File: src/rtl/noc_rr_port_scheduler.sv
// Round-robin scheduler for one NoC router output port.
// Shares the port among N_PORTS input FIFOs, sequencing each transfer as
// grant -> push -> pop, and keeps saturating per-input grant counters.
module noc_rr_port_scheduler #(
   parameter int unsigned PCKG_SZ = 40,
   parameter int unsigned N_PORTS = 4,
   parameter int unsigned TRN_W   = $clog2(N_PORTS),
   parameter int unsigned CNT_W   = 16
) (
   input  logic                       clk,
   input  logic                       rst,
   input  logic [N_PORTS-1:0]         pndng_i,
   input  logic [N_PORTS*PCKG_SZ-1:0] data_i,
   input  logic                       out_full_i,
   output logic [TRN_W-1:0]           trn_o,
   output logic                       busy_o,
   output logic                       push_o,
   output logic [PCKG_SZ-1:0]         data_o,
   output logic [N_PORTS-1:0]         pop_o,
   output logic [N_PORTS*CNT_W-1:0]   grant_cnt_o
);

   typedef enum logic [1:0] {
      IDLE,
      GRANT,
      PUSH,
      POP
   } state_t;

   state_t             state_q;
   state_t             state_d;
   logic [TRN_W-1:0]   ptr_q;
   logic [TRN_W-1:0]   trn_q;
   logic [TRN_W-1:0]   sel_idx;
   logic [TRN_W-1:0]   ptr_nxt;
   logic               req_found;
   logic [PCKG_SZ-1:0] pkt_q;
   logic [PCKG_SZ-1:0] data_q;
   logic [CNT_W-1:0]   cnt_q [N_PORTS];

   // Find the first pending input scanning from ptr with wrap-around.
   always_comb begin : sel_scan
      int unsigned k;
      k         = 0;
      req_found = 1'b0;
      sel_idx   = '0;
      for (int unsigned i = 0; i < N_PORTS; i++) begin
         k = 32'(ptr_q) + i;
         if (k >= N_PORTS) k = k - N_PORTS;
         if (!req_found && pndng_i[k[TRN_W-1:0]]) begin
            req_found = 1'b1;
            sel_idx   = k[TRN_W-1:0];
         end
      end
   end

   // Pointer value just past the granted input, modulo N_PORTS.
   always_comb begin
      ptr_nxt = '0;
      if (32'(trn_q) + 1 < N_PORTS) ptr_nxt = trn_q + TRN_W'(1);
   end

   // Transfer sequencing: IDLE -> GRANT (waits out backpressure) -> PUSH -> POP.
   always_comb begin
      state_d = state_q;
      unique case (state_q)
         IDLE:    if (req_found) state_d = GRANT;
         GRANT:   if (!out_full_i) state_d = PUSH;
         PUSH:    state_d = POP;
         POP:     state_d = IDLE;
         default: state_d = IDLE;
      endcase
   end

   // FSM state register.
   always_ff @(posedge clk or posedge rst) begin
      if (rst) state_q <= IDLE;
      else     state_q <= state_d;
   end

   // Turn, latched packet, output data and round-robin pointer.
   always_ff @(posedge clk or posedge rst) begin
      if (rst) begin
         trn_q  <= '0;
         pkt_q  <= '0;
         data_q <= '0;
         ptr_q  <= '0;
      end else begin
         if (state_q == IDLE && req_found) begin
            trn_q <= sel_idx;
            pkt_q <= data_i[32'(sel_idx)*PCKG_SZ +: PCKG_SZ];
         end
         if (state_q == GRANT && !out_full_i) data_q <= pkt_q;
         if (state_q == POP) ptr_q <= ptr_nxt;
      end
   end

   // Saturating completed-transfer counters, bumped on the pop cycle.
   always_ff @(posedge clk or posedge rst) begin
      if (rst) begin
         for (int unsigned i = 0; i < N_PORTS; i++) cnt_q[i] <= '0;
      end else if (state_q == POP && cnt_q[trn_q] != '1) begin
         cnt_q[trn_q] <= cnt_q[trn_q] + CNT_W'(1);
      end
   end

   // Moore outputs decoded from the registered state.
   always_comb begin
      busy_o = (state_q != IDLE);
      push_o = (state_q == PUSH);
      pop_o  = '0;
      if (state_q == POP) pop_o[trn_q] = 1'b1;
      trn_o  = trn_q;
      data_o = data_q;
      grant_cnt_o = '0;
      for (int unsigned i = 0; i < N_PORTS; i++) grant_cnt_o[i*CNT_W +: CNT_W] = cnt_q[i];
   end

endmodule
File: config.mk
export PLATFORM = ihp-sg13g2
export DESIGN_NAME = noc_rr_port_scheduler
export DESIGN_NICKNAME = d
export VERILOG_FILES = /design/src/rtl/noc_rr_port_scheduler.sv
export SDC_FILE = /design/constraint.sdc
export NUM_CORES = 1
export LEC_CHECK = 0
export ABC_AREA = 1
export BUFFER_PORTS_ARGS = -buffer_cell sg13g2_buf_2
export CORE_MARGIN = 20
export CORE_UTILIZATION = 56
export CTS_BUF_LIST = sg13g2_buf_16
export CTS_CLUSTER_SIZE = 7
export DETAILED_ROUTE_END_ITERATION = 10
export GPL_TIMING_DRIVEN = 1
export HOLD_SLACK_MARGIN = 0.02
export PLACE_DENSITY_LB_ADDON = 0.2
export SETUP_SLACK_MARGIN = 0.1
export SLEW_MARGIN = 20
export SYNTH_ARGS = -nofsm -noshare
export SYNTH_HDL_FRONTEND = slang
export SYNTH_SLANG_ARGS = --single-unit
File: constraint.sdc
create_clock -name clk -period 5.5 [get_ports clk]
set_input_delay 0 -clock clk [delete_from_list [all_inputs] [get_ports clk]]
set_output_delay 0 -clock clk [all_outputs]
set_load 0.005 [all_outputs]
Word-level counts from Yosys, hierarchy flattened
Cells that the tools add are included.
{"block": "word_totals", "reg_bits": 150, "out_inout_bits": 112, "in_bits": 167, "word_cells": 89}
{"block": "op_classes", "reduce_logical": 15, "order_cmp": 13, "n_eq_ne": 6, "addsub": 10, "shifts": 1, "mul": 1, "mux": 33, "n_bitwise": 1}
{"op": "160-bit by 9-bit variable part select with 40-bit output", "n": 1}
{"op": "64-bit bitwise mux", "n": 1}
{"op": "16-bit two-way mux", "n": 3}
{"op": "16-bit binary-select mux with 2-bit select", "n": 1}
{"op": "16-bit demux with 2-bit select", "n": 1}
{"op": "2-bit two-way mux", "n": 11}
{"op": "16-bit by 1-bit adder with 16-bit output (second input constant)", "n": 1}
{"op": "16-bit inequality test (second input constant)", "n": 1}
{"op": "2-bit by 3-bit less-than comparator with 1-bit output (second input constant)", "n": 5}
{"op": "3-bit greater-or-equal comparator (second input constant)", "n": 4}
{"op": "1-bit two-way mux", "n": 9}
{"op": "1-bit binary-select mux with 2-bit select", "n": 4}
{"op": "1-bit logical AND", "n": 8}
{"op": "2-bit one-hot mux with 4 select lines", "n": 1}
{"op": "2-bit by 1-bit subtractor with 2-bit output (second input constant)", "n": 4}
{"op": "2-bit by 1-bit adder with 3-bit output (second input constant)", "n": 2}
{"op": "2-bit by 2-bit adder with 3-bit output (second input constant)", "n": 2}
{"op": "2-bit by 3-bit multiplier with 5-bit output (second input constant)", "n": 1}
{"op": "2-bit == test (second input constant)", "n": 2}
{"op": "1-bit zero test", "n": 4}
{"op": "4-bit two-way mux", "n": 1}
{"op": "2-bit inequality test (second input constant)", "n": 2}
{"op": "2-bit by 3-bit greater-or-equal comparator with 1-bit output (second input constant)", "n": 1}
{"op": "3-bit by 1-bit less-than comparator with 1-bit output (second input constant)", "n": 1}
{"op": "other kinds (9)", "n": 9}

Logic depth before layout (Yosys ltp)
Gate-level depths: netlist of run 1.
{"block": "logic_depth", "ltp_word": 16, "mapped_depth": 19, "ltp_nobuf": 16}

Least setup slack after synthesis of run 1
No wires, ideal clock.
{"block": "synth_path", "path_type": "register to register", "from": "register trn_q[0], in the netlist trn_o[0]", "to": "register cnt_q, in the netlist grant_cnt_o[58]", "t_arrival_ns": 1.912, "path_slack_ns": 3.469, "n_path_buf": 4, "setup_time_ns": 0.120, "path_stages_with_launch": 19, "period_less_slack_ns": 2.031, "t_required_ns": 5.380, "cell_sequence": "dfrbpq_1 -> buf_8 -> nor2_2 -> nand2_1 -> nand2_1 -> nor2_2 -> nor2_2 -> nand3_1 -> nor3_2 -> nand3_1 -> nor3_2 -> nand3_1 -> nor3_2 -> nand3_1 -> buf_4 -> buf_8 -> buf_8 -> nand3_1 -> nand2_1"}
{"block": "synth_between", "elab_chain_len": 6, "word_cells_on_any_way": 13, "classes_between": "add/sub: 1; order compare: 2; eq/ne: 1; mux: 6; bitwise: 1; reduce/logical: 2"}
{"item": "start: declaration", "line": "33", "rtl": "logic [TRN_W-1:0] trn_q;"}
{"item": "start signal: assignment", "line": "90", "rtl": "trn_q <= sel_idx;"}
{"item": "2-bit NOT with 3-bit output (implied by the code) *", "line": "102, 103"}
{"item": "16-bit binary-select mux with 2-bit select (tied with other cells)", "line": "102, 103"}
{"item": "16-bit two-way mux (implied by the code) or 1-bit logical AND (tied branches)", "line": "102, 103"}
{"item": "16-bit two-way mux, on equally long branches", "line": "102, 103"}
{"item": "16-bit by 1-bit adder with 16-bit output (tied with other cells)", "line": "103", "rtl": "cnt_q[trn_q] <= cnt_q[trn_q] + CNT_W'(1);"}
{"item": "64-bit bitwise mux or 1-bit logical AND (tied branches)", "line": "103, 102"}
{"item": "end signal: indexed assignment", "line": "103"}
{"item": "end: declaration", "line": "39", "rtl": "logic [CNT_W-1:0] cnt_q [N_PORTS];"}
Mark *: on every way between the ends. The rest lies on a longest branch, timed or not. The select of a mux whose other input is x is not followed.
A chain may end at the register's enable or synchronous reset.

Final worst setup path of run 1
{"block": "layout_path", "from": "register ptr_q[0]", "to": "register pkt_q[34]"}
{"block": "layout_between", "elab_chain_len": 16, "word_cells_on_any_way": 40, "classes_between": "add/sub: 7; mul: 1; order compare: 4; shift: 1; mux: 20; reduce/logical: 7"}
{"item": "start: declaration", "line": "32", "rtl": "logic [TRN_W-1:0] ptr_q;"}
{"item": "start signal: assignment", "line": "94", "rtl": "if (state_q == POP) ptr_q <= ptr_nxt;"}
{"item": "branches (longest 16 deep; another with 2-bit by 1-bit adder with 3-bit output)"}
{"item": "end signal: assignment", "line": "91", "rtl": "pkt_q <= data_i[32'(sel_idx)*PCKG_SZ +: PCKG_SZ];"}
{"item": "end: declaration", "line": "37", "rtl": "logic [PCKG_SZ-1:0] pkt_q;"}
Several ways; the timed one is not identified. The select of a mux whose other input is x is not followed.

==> report_table.html, run 1 <==
<table>
<tr><th>Metric</th><th>Value</th></tr>
<tr><th colspan="2">Outcome</th></tr>
<tr><td>Result of the run</td><td>finished, violations left</td></tr>
<tr><td>Violated checks</td><td>max-fanout violations</td></tr>
<tr><th colspan="2">CTS</th></tr>
<tr><td>Number of buffers inserted by hold repair at cts</td><td>76</td></tr>
<tr><td>CTS sink count</td><td>150</td></tr>
<tr><td>CTS-repair resized insts</td><td>0</td></tr>
<tr><td>Clock tree root buffer cell</td><td>sg13g2_buf_16</td></tr>
<tr><td>Number of buffers created by CTS</td><td>49</td></tr>
<tr><td>H-tree depth</td><td>5</td></tr>
<tr><td>Clock tree from TritonCTS</td><td>built</td></tr>
<tr><td>Skew-Pair Late Insertion Delay</td><td>0.29 ns</td></tr>
<tr><td>Buffers from clock root to sink, at most</td><td>3</td></tr>
<tr><td>Post-CTS setup repair buffer count</td><td>0</td></tr>
<tr><td>Post-CTS clock slew at the launch and capture registers of the worst setup and hold paths</td><td>0.02 ns</td></tr>
<tr><th colspan="2">Synth</th></tr>
<tr><td>Most area-hungry cell type in the Yosys netlist</td><td>sg13g2_dfrbpq_1</td></tr>
<tr><td>Most instantiated library cell after synthesis</td><td>sg13g2_nand2_1</td></tr>
<tr><td>Sequential-to-total area share from yosys stat</td><td>50.00%</td></tr>
<tr><td>Synthesized cell area</td><td>0.01470 mm^2</td></tr>
<tr><td>Mean Syn Cell Area</td><td>15.09 um^2</td></tr>
<tr><td>Total number of yosys warnings</td><td>1</td></tr>
<tr><td>Post-synthesis register bit count</td><td>150</td></tr>
<tr><td>Yosys cell types</td><td>27</td></tr>
<tr><td>Top cell type's share of synthesized area</td><td>50.00%</td></tr>
<tr><td>Gate count of the mapped netlist</td><td>974</td></tr>
<tr><td>Most used standard cells in the synthesized netlist</td><td>sg13g2_nand2_1, sg13g2_dfrbpq_1, sg13g2_nand3_1, sg13g2_o21ai_1, sg13g2_inv_1</td></tr>
<tr><td>Synthesized Nets</td><td>1,141</td></tr>
<tr><td>Main synth FF type</td><td>sg13g2_dfrbpq_1</td></tr>
<tr><td>Cell types occupying the most area after synthesis</td><td>sg13g2_dfrbpq_1, sg13g2_nand2_1, sg13g2_nand3_1, sg13g2_o21ai_1, sg13g2_nand2b_1</td></tr>
<tr><th colspan="2">GRT</th></tr>
<tr><td>Largest net degree at the start of global routing</td><td>17</td></tr>
<tr><td>Overall fraction of global-route tracks in use</td><td>13.45%</td></tr>
<tr><td>Via count of the first global-routing pass</td><td>8,546</td></tr>
<tr><td>Global-route congestion overflow total</td><td>0</td></tr>
<tr><td>Antenna violations before repair</td><td>0</td></tr>
<tr><td>Global-route wire length before repair</td><td>63,060 um</td></tr>
<tr><th colspan="2">Floorplanning</th></tr>
<tr><td>Num tapcells</td><td>0</td></tr>
<tr><td>Effective utilization at floorplan</td><td>57.23%</td></tr>
<tr><td>Die footprint</td><td>0.04081 mm^2</td></tr>
<tr><td>Die W</td><td>202.0 um</td></tr>
<tr><td>Die Span Y</td><td>202.0 um</td></tr>
<tr><td>Row count</td><td>42</td></tr>
<tr><td>Core Area</td><td>0.02568 mm^2</td></tr>
<tr><td>Number of top-level pins</td><td>279</td></tr>
<tr><th colspan="2">Routing</th></tr>
<tr><td>First-pass DRT Iterations</td><td>5</td></tr>
<tr><td>Antenna viol nets, final</td><td>0</td></tr>
<tr><td>DRC Markers</td><td>0</td></tr>
<tr><td>First DRT Iteration DRCs</td><td>505</td></tr>
<tr><td>Detailed-route wire length</td><td>42,010 um</td></tr>
<tr><td>Routed vias</td><td>8,676</td></tr>
<tr><td>Routed len/inst</td><td>29.35 um</td></tr>
<tr><td>Post-detailed-route via-to-cell ratio</td><td>6.063</td></tr>
<tr><th colspan="2">Critical path</th></tr>
<tr><td>Critical path peak fanout</td><td>8</td></tr>
<tr><td>Worst setup path category</td><td>flip-flop to flip-flop</td></tr>
<tr><td>Critical Path Sink Type</td><td>flip-flop</td></tr>
<tr><td>Setup crit start kind</td><td>flip-flop</td></tr>
<tr><td>Critical Path RT</td><td>5.67 ns</td></tr>
<tr><td>Number of buffer and inverter instances along the worst setup path</td><td>10</td></tr>
<tr><td>Sequence of cells on the critical path</td><td>buf_1, a21o_1, inv_1, nor2_1, inv_1, nor2_1, a21oi_1, o21ai_1, nand2_1, inv_1, buf_1, buf_1, buf_1, buf_1, a21oi_1, o21ai_1, dlygate4sd3_1, nand3_1, dlygate4sd3_1</td></tr>
<tr><td>CP peak stage delay</td><td>0.42 ns</td></tr>
<tr><td>Crit path depth</td><td>19</td></tr>
<tr><td>Critical-path cell with the highest stage delay</td><td>sg13g2_dlygate4sd3_1</td></tr>
<tr><td>Data arrival at the endpoint of the critical path</td><td>3.40 ns</td></tr>
<tr><td>Cell occurring most often along the worst timing path</td><td>sg13g2_buf_1</td></tr>
<tr><td>Path depth of the worst reg2reg path</td><td>19</td></tr>
<tr><td>Dominant delay contributor by cell family on the critical path</td><td>buffers and inverters</td></tr>
<tr><th colspan="2">Finish</th></tr>
<tr><td>Layout cell share with drive strength beyond 1</td><td>26.28%</td></tr>
<tr><td>Fill cell total of the finished layout</td><td>944</td></tr>
<tr><td>Number of antenna cells inserted</td><td>0</td></tr>
<tr><td>Area grow syn2layout</td><td>42.02%</td></tr>
<tr><td>Post-Route Utilization</td><td>81.28%</td></tr>
<tr><td># nets final</td><td>1,590</td></tr>
<tr><th colspan="2">STA</th></tr>
<tr><td>Tcrit/Tclk final</td><td>58.77%</td></tr>
<tr><td>Remaining max-slew budget at the tightest pin</td><td>83.78%</td></tr>
<tr><td>Pins over their fanout limit</td><td>1</td></tr>
<tr><td>Slew at the pin with the worst max-slew slack</td><td>0.4067 ns</td></tr>
<tr><td>Clock period minus final worst setup slack</td><td>3.232 ns</td></tr>
<tr><td>Post-route worst setup slack</td><td>2.268 ns</td></tr>
<tr><td>Max Freq</td><td>309.4 MHz</td></tr>
<tr><td>Count of final hold-check violations</td><td>0</td></tr>
<tr><td>Final setup violation count</td><td>0</td></tr>
<tr><td>Total Negative Setup Slacks</td><td>0 ns</td></tr>
<tr><td>Max-slew violation count</td><td>0</td></tr>
<tr><td>Worst clock skew on the final layout</td><td>0.005162 ns</td></tr>
<tr><td>Setup repair after global routing missed its margin</td><td>no</td></tr>
<tr><th colspan="2">Run</th></tr>
<tr><td>Max-Cap Viols</td><td>0</td></tr>
<tr><th colspan="2">Power</th></tr>
<tr><td>Power share of the sequential group</td><td>36.3%</td></tr>
<tr><td>Leakage</td><td>505.0 nW</td></tr>
<tr><td>Switching share of power</td><td>29.44%</td></tr>
<tr><td>Worst vdd ir</td><td>4.281 mV</td></tr>
<tr><td>Combinational fraction of design power</td><td>34.2%</td></tr>
<tr><td>PnR Total Power</td><td>5.941 mW</td></tr>
<tr><td>Clock power share</td><td>29.5%</td></tr>
<tr><td>Power spent charging and discharging nets</td><td>1.749 mW</td></tr>
<tr><td>Cell internal pwr</td><td>4.191 mW</td></tr>
<tr><td>Total power per unit cell area</td><td>284.6 mW/mm^2</td></tr>
<tr><th colspan="2">Placement</th></tr>
<tr><td>Placed wire-length estimate after detailed placement</td><td>29,910 um</td></tr>
<tr><td>Post-placement setup slack</td><td>2.531 ns</td></tr>
<tr><td>Port Buffers</td><td>278</td></tr>
<tr><td>Last weighted congestion value of the routability-driven placer</td><td>0.6240</td></tr>
<tr><th colspan="2">Hold path</th></tr>
<tr><td>Path category of the worst min-delay check</td><td>primary input to flip-flop</td></tr>
<tr><td>Instance count along the most critical hold path</td><td>5</td></tr>
</table>
sequential cells by signal (all words and copies together), names as in the netlist:
signal / flops
data_o: 40
state_q: 2
pkt_q: 40
trn_o: 2
grant_cnt_o: 64
ptr_q: 2
per-layer routing:
layer | part of all wire (%) | GRT usage, % | routed length, um
Metal2 | 53 | 35.26 | 22300
Metal5 | 0.12 | 0.05904 | 50
Metal4 | 4.1 | 0.2690 | 1719
Metal3 | 43 | 19.97 | 17940
tightest hold or removal path, delay by kind of cell:
kind / cells / cell delay, ns
buffers and inverters: 1 / 0.06
AND/OR/NAND/NOR: 2 / 0.11
AO/OA/AOI/OAI: 2 / 0.12
cell type report:
class	instances	area, um^2	share of cell area, %
clock buffers	49	2223	10.65
clock inverters	10	54.43	0.2608
inverters	80	439.1	2.103
multi-input cells	683	6285	30.11
flip-flops and latches	150	7348	35.20
repair buffers	459	4525	21.68
power by group through the flow:
stage	combinational, mW	clock [mW]	sequential (mW)
after floorplan	1.05	0	2.13
after global placement	1.61	0	2.14
after detailed placement	1.62	0	2.16
after CTS	1.96	1.75	2.15
after global routing	2.22	1.81	2.18
final	2.03	1.75	2.16
placed cells by master (no fill, tap or decap), drive strengths merged:
cell           n
a21oi         55
nor3           8
nor2b          8
buf          432
nand4          1
nand3        122
nand2b        70
and2           1
a22oi         17
xor2           4
inv           90
nand2        218
a21o           1
a221oi         1
nor2          44
mux2          30
o21ai         93
dfrbpq       150
xnor2          6
dlygate4sd3   76
and3           4
stage by stage:
stage / hold WS (ns) / instances / cell area [um^2]
detailed placement: 0.2067 / 1296 / 17360
finish: 0.04049 / 1431 / 20870
floorplan: 0.1132 / 974 / 14700
global placement: 0.2056 / 1296 / 17360
CTS: 0.02372 / 1431 / 20870
global route: 0.02977 / 1431 / 20870
logic make-up after synthesis:
family	synth area share [%]
AOI/OAI and AO/OA	10.58
xor gates and xnor gates	0.9876
buffers and inverters	7.246
DFF	50.00
muxes	3.703
and+or+nand+nor	27.49
final timing paths:
path | from | endpoint | slack [ns]
min in group asynchronous | rst | grant_cnt_o[4] | 0.09
worst max register to register | ptr_q[0] | pkt_q[34] | 2.27
max in group asynchronous | rst | pkt_q[16] | 4.49
worst max-delay path | ptr_q[0] | pkt_q[34] | 2.27
worst min register to register | data_o[29] | data_o[29] | 0.29
worst min-delay path | data_i[12] | pkt_q[12] | 0.04
Note: power is estimated with default switching activity, not from simulation.
==> inputs of run 2 (changes only) <==
Settings changed: ABC_AREA 1 to 0, CORE_UTILIZATION 56 to 52.
Clock period 5.5 ns to 3.1 ns, I/O delays scaled along.
==> run 2 against run 1 <==
  * Global-route usage shrank 3.3 points
  * Area after synthesis shrank 7.7%
  * The flow still finishes with violations (max-fanout violations)
  * Largest power group unchanged
  * Count of clock-buffer cells in the layout did not move
  * Largest cell class unchanged
  * Cell count decreased by 39%
  * Highest routed layer is now Metal4
  * First-iteration DRC count down 61%
  * Maximum frequency rose by 32%
  * Synthesized cell count is 49% lower
  * Total power is 57% higher
  * Non-clock buffer count decreased by 112
  * Critical path depth down 11
==> report_table.html, run 2 <==
<table>
<tr><th>Metric</th><th>Value</th></tr>
<tr><th colspan="2">Outcome</th></tr>
<tr><td>Result of the run</td><td>finished, violations left</td></tr>
<tr><td>Violated checks</td><td>max-fanout violations</td></tr>
<tr><th colspan="2">STA</th></tr>
<tr><td>Remaining max-slew budget at the tightest pin</td><td>75.71%</td></tr>
<tr><td>Worst hold slack after final layout</td><td>0.06138 ns</td></tr>
<tr><td>Clock period minus final worst setup slack</td><td>2.457 ns</td></tr>
<tr><td>Tcrit/Tclk final</td><td>79.26%</td></tr>
<tr><td>Total Negative Setup Slacks</td><td>0 ns</td></tr>
<tr><td>Setup repair after global routing missed its margin</td><td>no</td></tr>
<tr><td>Max Freq</td><td>407.0 MHz</td></tr>
<tr><td>Max-slew violation count</td><td>0</td></tr>
<tr><td>Slew at the pin with the worst max-slew slack</td><td>0.6089 ns</td></tr>
<tr><td>Worst clock skew on the final layout</td><td>0.01885 ns</td></tr>
<tr><td>Final setup violation count</td><td>0</td></tr>
<tr><td>Pins over their fanout limit</td><td>1</td></tr>
<tr><td>Count of final hold-check violations</td><td>0</td></tr>
<tr><th colspan="2">CTS</th></tr>
<tr><td>H-tree depth</td><td>5</td></tr>
<tr><td>Skew-Pair Late Insertion Delay</td><td>0.30 ns</td></tr>
<tr><td>Buffers from clock root to sink, at most</td><td>3</td></tr>
<tr><td>CTS sink count</td><td>150</td></tr>
<tr><td>Clock tree root buffer cell</td><td>sg13g2_buf_16</td></tr>
<tr><td>Post-CTS clock slew at the launch and capture registers of the worst setup and hold paths</td><td>0.02 ns</td></tr>
<tr><td>CTS-repair resized insts</td><td>0</td></tr>
<tr><td>Number of buffers inserted by hold repair at cts</td><td>2</td></tr>
<tr><td>Number of buffers created by CTS</td><td>49</td></tr>
<tr><td>Post-CTS setup repair buffer count</td><td>0</td></tr>
<tr><td>Clock tree from TritonCTS</td><td>built</td></tr>
<tr><th colspan="2">Floorplanning</th></tr>
<tr><td>Die W</td><td>201.5 um</td></tr>
<tr><td>Core Area</td><td>0.02560 mm^2</td></tr>
<tr><td>Die footprint</td><td>0.04062 mm^2</td></tr>
<tr><td>Die Span Y</td><td>201.5 um</td></tr>
<tr><td>Row count</td><td>42</td></tr>
<tr><td>Number of top-level pins</td><td>279</td></tr>
<tr><td>Num tapcells</td><td>0</td></tr>
<tr><td>Effective utilization at floorplan</td><td>53.00%</td></tr>
<tr><th colspan="2">Critical path</th></tr>
<tr><td>Cell occurring most often along the worst timing path</td><td>sg13g2_buf_1</td></tr>
<tr><td>CP peak stage delay</td><td>0.35 ns</td></tr>
<tr><td>Critical Path RT</td><td>3.26 ns</td></tr>
<tr><td>Critical path peak fanout</td><td>8</td></tr>
<tr><td>Critical Path Sink Type</td><td>flip-flop</td></tr>
<tr><td>Worst setup path category</td><td>flip-flop to flip-flop</td></tr>
<tr><td>Number of buffer and inverter instances along the worst setup path</td><td>3</td></tr>
<tr><td>Dominant delay contributor by cell family on the critical path</td><td>buffers and inverters</td></tr>
<tr><td>Data arrival at the endpoint of the critical path</td><td>2.62 ns</td></tr>
<tr><td>Critical-path cell with the highest stage delay</td><td>sg13g2_dfrbpq_1</td></tr>
<tr><td>Reg-to-Reg End</td><td>grant_cnt_o[59]</td></tr>
<tr><td>Worst r2r src</td><td>trn_o[0]</td></tr>
<tr><td>Sequence of cells on the critical path</td><td>buf_1, buf_1, mux4_1, nand3_1, nor3_2, a21oi_2, buf_1, mux2_1</td></tr>
<tr><td>Setup crit start kind</td><td>flip-flop</td></tr>
<tr><td>Path depth of the worst reg2reg path</td><td>8</td></tr>
<tr><td>Worst setup slack for register-to-register paths</td><td>0.64 ns</td></tr>
<tr><th colspan="2">Run</th></tr>
<tr><td>Max-Cap Viols</td><td>0</td></tr>
<tr><th colspan="2">Routing</th></tr>
<tr><td>Post-detailed-route via-to-cell ratio</td><td>6.228</td></tr>
<tr><td>DRC Markers</td><td>0</td></tr>
<tr><td>Routed vias</td><td>5,412</td></tr>
<tr><td>First DRT Iteration DRCs</td><td>198</td></tr>
<tr><td>First-pass DRT Iterations</td><td>4</td></tr>
<tr><td>Routed len/inst</td><td>36.16 um</td></tr>
<tr><td>Detailed-route wire length</td><td>31,420 um</td></tr>
<tr><td>Antenna viol nets, final</td><td>0</td></tr>
<tr><th colspan="2">GRT</th></tr>
<tr><td>Antenna violations before repair</td><td>0</td></tr>
<tr><td>Global-route congestion overflow total</td><td>0</td></tr>
<tr><td>Global-route wire length before repair</td><td>45,710 um</td></tr>
<tr><td>Largest net degree at the start of global routing</td><td>17</td></tr>
<tr><td>Overall fraction of global-route tracks in use</td><td>10.18%</td></tr>
<tr><td>Via count of the first global-routing pass</td><td>6,036</td></tr>
<tr><th colspan="2">Synth</th></tr>
<tr><td>Gate count of the mapped netlist</td><td>497</td></tr>
<tr><td>Yosys cell types</td><td>28</td></tr>
<tr><td>Mean Syn Cell Area</td><td>27.30 um^2</td></tr>
<tr><td>Synthesized cell area</td><td>0.01357 mm^2</td></tr>
<tr><td>Most used standard cells in the synthesized netlist</td><td>sg13g2_dfrbpq_1, sg13g2_mux2_1, sg13g2_mux4_1, sg13g2_buf_1, sg13g2_nand2_1</td></tr>
<tr><td>Most instantiated library cell after synthesis</td><td>sg13g2_dfrbpq_1</td></tr>
<tr><td>Sequential-to-total area share from yosys stat</td><td>54.15%</td></tr>
<tr><td>Total number of yosys warnings</td><td>1</td></tr>
<tr><td>Most area-hungry cell type in the Yosys netlist</td><td>sg13g2_dfrbpq_1</td></tr>
<tr><td>Post-synthesis register bit count</td><td>150</td></tr>
<tr><td>Cell types occupying the most area after synthesis</td><td>sg13g2_dfrbpq_1, sg13g2_mux2_1, sg13g2_mux4_1, sg13g2_buf_1, sg13g2_nand2_1</td></tr>
<tr><td>Synthesized Nets</td><td>664</td></tr>
<tr><td>Top cell type's share of synthesized area</td><td>54.15%</td></tr>
<tr><td>Main synth FF type</td><td>sg13g2_dfrbpq_1</td></tr>
<tr><th colspan="2">Placement</th></tr>
<tr><td>Placed wire-length estimate after detailed placement</td><td>24,820 um</td></tr>
<tr><td>Port Buffers</td><td>278</td></tr>
<tr><td>Last weighted congestion value of the routability-driven placer</td><td>0.6496</td></tr>
<tr><th colspan="2">Power</th></tr>
<tr><td>Leakage</td><td>632.8 nW</td></tr>
<tr><td>Worst vdd ir</td><td>3.526 mV</td></tr>
<tr><td>Total power per unit cell area</td><td>503.1 mW/mm^2</td></tr>
<tr><th colspan="2">Hold path</th></tr>
<tr><td>Endpoint with the worst hold slack</td><td>pkt_q[5]</td></tr>
<tr><td>Instance count along the most critical hold path</td><td>3</td></tr>
<tr><td>Path category of the worst min-delay check</td><td>primary input to flip-flop</td></tr>
<tr><td>Source of the worst hold timing path</td><td>data_i[5]</td></tr>
<tr><th colspan="2">Finish</th></tr>
<tr><td>Number of flip-flops in the largest register</td><td>64</td></tr>
<tr><td>Area grow syn2layout</td><td>36.85%</td></tr>
<tr><td>Most common cell after layout, fill and taps aside</td><td>sg13g2_buf_2</td></tr>
<tr><td>Number of antenna cells inserted</td><td>0</td></tr>
<tr><td># nets final</td><td>1,028</td></tr>
<tr><td>Most used cells in the layout excluding fill and tap cells</td><td>sg13g2_buf_2, sg13g2_dfrbpq_1, sg13g2_mux2_1, sg13g2_mux4_1, sg13g2_buf_1</td></tr>
<tr><td>Layout cell share with drive strength beyond 1</td><td>39.13%</td></tr>
<tr><td>Fill cell total of the finished layout</td><td>981</td></tr>
</table>
run 2: logic make-up (layout without fill, tap and decap cells):
family | count (synthesis) | count (layout) | synth area share (%)
muxes | 197 | 197 | 34.58
buffers and inverters | 51 | 423 | 3.811
AOI/OAI and AO/OA | 25 | 25 | 1.872
xor gates and xnor gates | 14 | 14 | 1.498
and+or+nand+nor | 60 | 60 | 4.091
DFF | 150 | 150 | 54.15
run 2: metal layers:
layer / GRT usage (%) / vias up / wire length [um]
Metal2: 24.88 / 2555 / 16600
Metal1: - / 2776 / -
Metal5: 0 / - / 0
Metal4: 0.2538 / 0 / 607
Metal3: 16.47 / 81 / 14210
run 2: final cells by class:
| type | instances | area (um^2) | share of cell area [%] |
|---|---|---|---|
| Inverter | 17 | 92.53 | 0.4983 |
| Sequential cell | 150 | 7348 | 39.57 |
| Multi-Input combinational cell | 296 | 5704 | 30.72 |
| Clock inverter | 10 | 54.43 | 0.2931 |
| Timing Repair Buffer | 347 | 3148 | 16.95 |
| Clock buffer | 49 | 2223 | 11.97 |
run 2: through the flow:
stage          cells  power [mW]  worst slack [ns]  utilization [%]  cell area, um^2
2_1_floorplan    497       5.549            0.3360                -            13570
3_3_place_gp     799       6.163            0.8171            62.93            16110
3_5_place_dp     799       6.237            0.7034            62.93            16110
4_1_cts          860       9.355            0.6722            71.95            18420
5_1_grt          869       9.676            0.5001            72.53            18570
6_report         869       9.344            0.6430            72.53            18570
run 2: power by group:
| part | switching (mW) | internal [mW] |
|---|---|---|
| Sequential | 0.284 | 3.57 |
| Combinational | 0.893 | 1.51 |
| Clock | 0.786 | 2.29 |
run 2: worst max-delay path by stage:
stage,start,to,depth (start not counted)
detailed placement,trn_o[0],grant_cnt_o[36],8
global placement,trn_o[0],grant_cnt_o[0],8
global route,trn_o[0],grant_cnt_o[61],8
finish,trn_o[0],grant_cnt_o[59],8
floorplan,rst,data_o[0],1
CTS,trn_o[0],grant_cnt_o[61],8
run 2: tightest hold or removal path, stage by stage:
cell	delay, ns
sg13g2_buf_2	0.05
sg13g2_mux4_1	0.14
sg13g2_mux2_1	0.09
==> inputs of run 3 (changes only) <==
Settings changed: ABC_AREA 0 to 1, CORE_UTILIZATION 52 to 48.
Clock period 3.1 ns to 2.05 ns, I/O delays scaled along.
==> run 3 against run 2 <==
  * The flow finishes with violations (max-fanout violations, negative setup slack)
  * Critical path depth is 9 higher
  * Via count is 71% higher
  * Total power is 71% higher
  * Routed wire length is 49% higher
  * Sequential share of layout area is 7.6 points lower
  * Worst setup slack worse by 0.82 ns
  * Global-route usage is 2.8 points higher
  * Clock power is 53% higher
  * Sequential cell count stayed put
  * Critical path type unchanged
  * Largest cell class unchanged
  * Largest power group unchanged
==> report_table.html, run 3 (synthesis gave the netlist of run 1 again) <==
<table>
<tr><th>Metric</th><th>Value</th></tr>
<tr><th colspan="2">Outcome</th></tr>
<tr><td>Result of the run</td><td>finished, violations left</td></tr>
<tr><td>Violated checks</td><td>max-fanout violations, negative setup slack</td></tr>
<tr><th colspan="2">Finish</th></tr>
<tr><td>Design Area, Final</td><td>0.02299 mm^2</td></tr>
<tr><td>Most common cell after layout, fill and taps aside</td><td>sg13g2_buf_2</td></tr>
<tr><td>Layout cell share with drive strength beyond 1</td><td>31.34%</td></tr>
<tr><td># nets final</td><td>1,713</td></tr>
<tr><td>Area grow syn2layout</td><td>56.40%</td></tr>
<tr><td>Non-Filler Instances</td><td>1,554</td></tr>
<tr><td>Number of flip-flops in the largest register</td><td>64</td></tr>
<tr><td>Number of antenna cells inserted</td><td>0</td></tr>
<tr><td>Fill cell total of the finished layout</td><td>1,148</td></tr>
<tr><td>Most used cells in the layout excluding fill and tap cells</td><td>sg13g2_buf_2, sg13g2_dfrbpq_1, sg13g2_nand2_1, sg13g2_buf_1, sg13g2_nand3_1</td></tr>
<tr><th colspan="2">STA</th></tr>
<tr><td>Pins over their fanout limit</td><td>1</td></tr>
<tr><td>Max Freq</td><td>448.7 MHz</td></tr>
<tr><td>Worst hold slack after final layout</td><td>0.04781 ns</td></tr>
<tr><td>Total Negative Setup Slacks</td><td>-8.937 ns</td></tr>
<tr><td>Clock period minus final worst setup slack</td><td>2.229 ns</td></tr>
<tr><td>Worst clock skew on the final layout</td><td>0.004559 ns</td></tr>
<tr><td>Final setup violation count</td><td>64</td></tr>
<tr><td>Setup repair after global routing missed its margin</td><td>yes</td></tr>
<tr><td>Slew at the pin with the worst max-slew slack</td><td>0.4155 ns</td></tr>
<tr><td>Max-slew violation count</td><td>0</td></tr>
<tr><td>Remaining max-slew budget at the tightest pin</td><td>83.43%</td></tr>
<tr><td>Count of final hold-check violations</td><td>0</td></tr>
<tr><td>Post-route worst setup slack</td><td>-0.1787 ns</td></tr>
<tr><td>Tcrit/Tclk final</td><td>108.7%</td></tr>
<tr><th colspan="2">Placement</th></tr>
<tr><td>Port Buffers</td><td>278</td></tr>
<tr><td>Last weighted congestion value of the routability-driven placer</td><td>0.5308</td></tr>
<tr><td>Placed wire-length estimate after detailed placement</td><td>31,310 um</td></tr>
<tr><td>Cell Count Post-Placement</td><td>1,344</td></tr>
<tr><td>Total placed instance area</td><td>0.01799 mm^2</td></tr>
<tr><th colspan="2">Critical path</th></tr>
<tr><td>Dominant delay contributor by cell family on the critical path</td><td>simple AND/OR/NAND/NOR gates</td></tr>
<tr><td>Worst setup path category</td><td>flip-flop to flip-flop</td></tr>
<tr><td>Setup crit start kind</td><td>flip-flop</td></tr>
<tr><td>Number of buffer and inverter instances along the worst setup path</td><td>6</td></tr>
<tr><td>Sequence of cells on the critical path</td><td>nor2_2, buf_8, buf_1, a22oi_1, and2_1, nor3_2, nand3_1, nor3_2, nand3_1, nor3_2, nand3_1, buf_1, buf_1, buf_2, buf_8, nand3_1, nand2_1</td></tr>
<tr><td>CP peak stage delay</td><td>0.23 ns</td></tr>
<tr><td>Cell occurring most often along the worst timing path</td><td>sg13g2_nand3_1</td></tr>
<tr><td>Critical Path RT</td><td>2.21 ns</td></tr>
<tr><td>Data arrival at the endpoint of the critical path</td><td>2.39 ns</td></tr>
<tr><td>Critical Path Sink Type</td><td>flip-flop</td></tr>
<tr><td>Critical path peak fanout</td><td>7</td></tr>
<tr><td>Critical-path cell with the highest stage delay</td><td>sg13g2_dfrbpq_2</td></tr>
<tr><th colspan="2">GRT</th></tr>
<tr><td>Via count of the first global-routing pass</td><td>9,157</td></tr>
<tr><td>Antenna violations before repair</td><td>0</td></tr>
<tr><td>Global-route congestion overflow total</td><td>0</td></tr>
<tr><td>Largest net degree at the start of global routing</td><td>17</td></tr>
<tr><td>Global-route wire length before repair</td><td>67,260 um</td></tr>
<tr><td>Overall fraction of global-route tracks in use</td><td>12.95%</td></tr>
<tr><th colspan="2">Routing</th></tr>
<tr><td>Routed vias</td><td>9,265</td></tr>
<tr><td>DRC Markers</td><td>0</td></tr>
<tr><td>DR WL Metal3</td><td>18,950 um</td></tr>
<tr><td>Wire length on Metal4</td><td>4180 um</td></tr>
<tr><td>First-pass DRT Iterations</td><td>5</td></tr>
<tr><td>Routed len/inst</td><td>30.17 um</td></tr>
<tr><td>Detailed-route wire length</td><td>46,880 um</td></tr>
<tr><td>Antenna viol nets, final</td><td>0</td></tr>
<tr><td>First DRT Iteration DRCs</td><td>535</td></tr>
<tr><td>Top layer used by detailed routing</td><td>Metal5</td></tr>
<tr><td>DRT Metal2 WL</td><td>23,720 um</td></tr>
<tr><td>Post-detailed-route via-to-cell ratio</td><td>5.962</td></tr>
<tr><th colspan="2">Floorplanning</th></tr>
<tr><td>Num tapcells</td><td>0</td></tr>
<tr><td>Core Area</td><td>0.02972 mm^2</td></tr>
<tr><td>Die W</td><td>215.0 um</td></tr>
<tr><td>Number of top-level pins</td><td>279</td></tr>
<tr><td>Effective utilization at floorplan</td><td>49.46%</td></tr>
<tr><td>Row count</td><td>45</td></tr>
<tr><td>Die footprint</td><td>0.04622 mm^2</td></tr>
<tr><td>Die Span Y</td><td>215.0 um</td></tr>
<tr><th colspan="2">CTS</th></tr>
<tr><td>CTS sink count</td><td>150</td></tr>
<tr><td>Clock tree from TritonCTS</td><td>built</td></tr>
<tr><td>Clock tree root buffer cell</td><td>sg13g2_buf_16</td></tr>
<tr><td>H-tree depth</td><td>5</td></tr>
<tr><td>Number of buffers created by CTS</td><td>49</td></tr>
<tr><td>Skew-Pair Late Insertion Delay</td><td>0.28 ns</td></tr>
<tr><td>Buffers from clock root to sink, at most</td><td>3</td></tr>
<tr><td>Post-CTS clock slew at the launch and capture registers of the worst setup and hold paths</td><td>0.02 ns</td></tr>
<tr><th colspan="2">Power</th></tr>
<tr><td>Total power per unit cell area</td><td>695.1 mW/mm^2</td></tr>
<tr><td>Worst vdd ir</td><td>9.971 mV</td></tr>
<tr><td>Leakage</td><td>667.5 nW</td></tr>
<tr><th colspan="2">Run</th></tr>
<tr><td>Max-Cap Viols</td><td>0</td></tr>
<tr><th colspan="2">Hold path</th></tr>
<tr><td>Path category of the worst min-delay check</td><td>primary input to flip-flop</td></tr>
</table>
==> run 3: cell count changes in the layout (fill, tap and decap cells not counted), moves of 57 or more <==
cell / before / now
sg13g2_buf_1: 55 / 129
sg13g2_mux2_1: 141 / 30
sg13g2_inv_1: 27 / 84
sg13g2_nand2_2: 0 / 76
sg13g2_nand3_1: 4 / 122
sg13g2_nand2b_1: 6 / 70
sg13g2_nand2_1: 18 / 142
sg13g2_o21ai_1: 10 / 93
sg13g2_dlygate4sd3_1: 11 / 117
==> run 3: timing repair <==
action,4_1_cts,5_1_grt
hold buffers,117,0
hold endpoints to repair,43,0
setup endpoints to repair,70,100
resized for setup,22,77
setup buffers,25,9
pin swaps,7,25
==> run 3: report_power, final <==
part / internal [mW] / switching [mW]
combinational: 2.29 / 3.18
sequential: 5.39 / 0.418
clock: 3.47 / 1.22
==> run 3: layout make-up <==
| cell class | count | area [um^2] | area share [%] |
|---|---|---|---|
| Sequential cell | 150 | 7354 | 31.99 |
| Multi-Input combinational cell | 683 | 6467 | 28.13 |
| Timing Repair Buffer | 582 | 6441 | 28.02 |
| Clock buffer | 49 | 2223 | 9.669 |
| Inverter | 80 | 450.0 | 1.957 |
| Clock inverter | 10 | 54.43 | 0.2368 |
==> run 3: tightest hold or removal path, delay by kind of cell <==
kind                   cells  cell delay, ns
AOI/OAI and AO/OA          3            0.20
and+or+nand+nor            1            0.04
buffers and inverters      1            0.06
==> run 3: metal layers <==
metal   vias to the layer above  GRT usage, %
Metal1                     4482             -
Metal2                     4311         32.82
Metal3                      467         18.54
Metal4                        5         2.277
Metal5                        -             0
==> run 3: through the flow <==
stage,setup slack [ns],total power [mW],util [%]
finish,-0.1787,15.98,77.35
global route,-0.2965,16.72,77.35
CTS,0.05333,15.67,75.69
detailed placement,-0.004856,10.67,60.54
global placement,0.05010,10.59,60.54
floorplan,0.02303,8.523,-
==> run 3: path summary, 6_finish.rpt <==
check,start,endpoint,slack (ns),cells after the start
worst max-delay path,trn_o[1],grant_cnt_o[43],-0.18,17
worst min-delay path,data_i[52],pkt_q[12],0.05,5
worst max register to register,trn_o[1],grant_cnt_o[43],-0.18,17
worst min register to register,data_o[19],data_o[19],0.29,2
max in group asynchronous,rst,grant_cnt_o[43],0.89,6
min in group asynchronous,rst,data_o[1],0.37,3
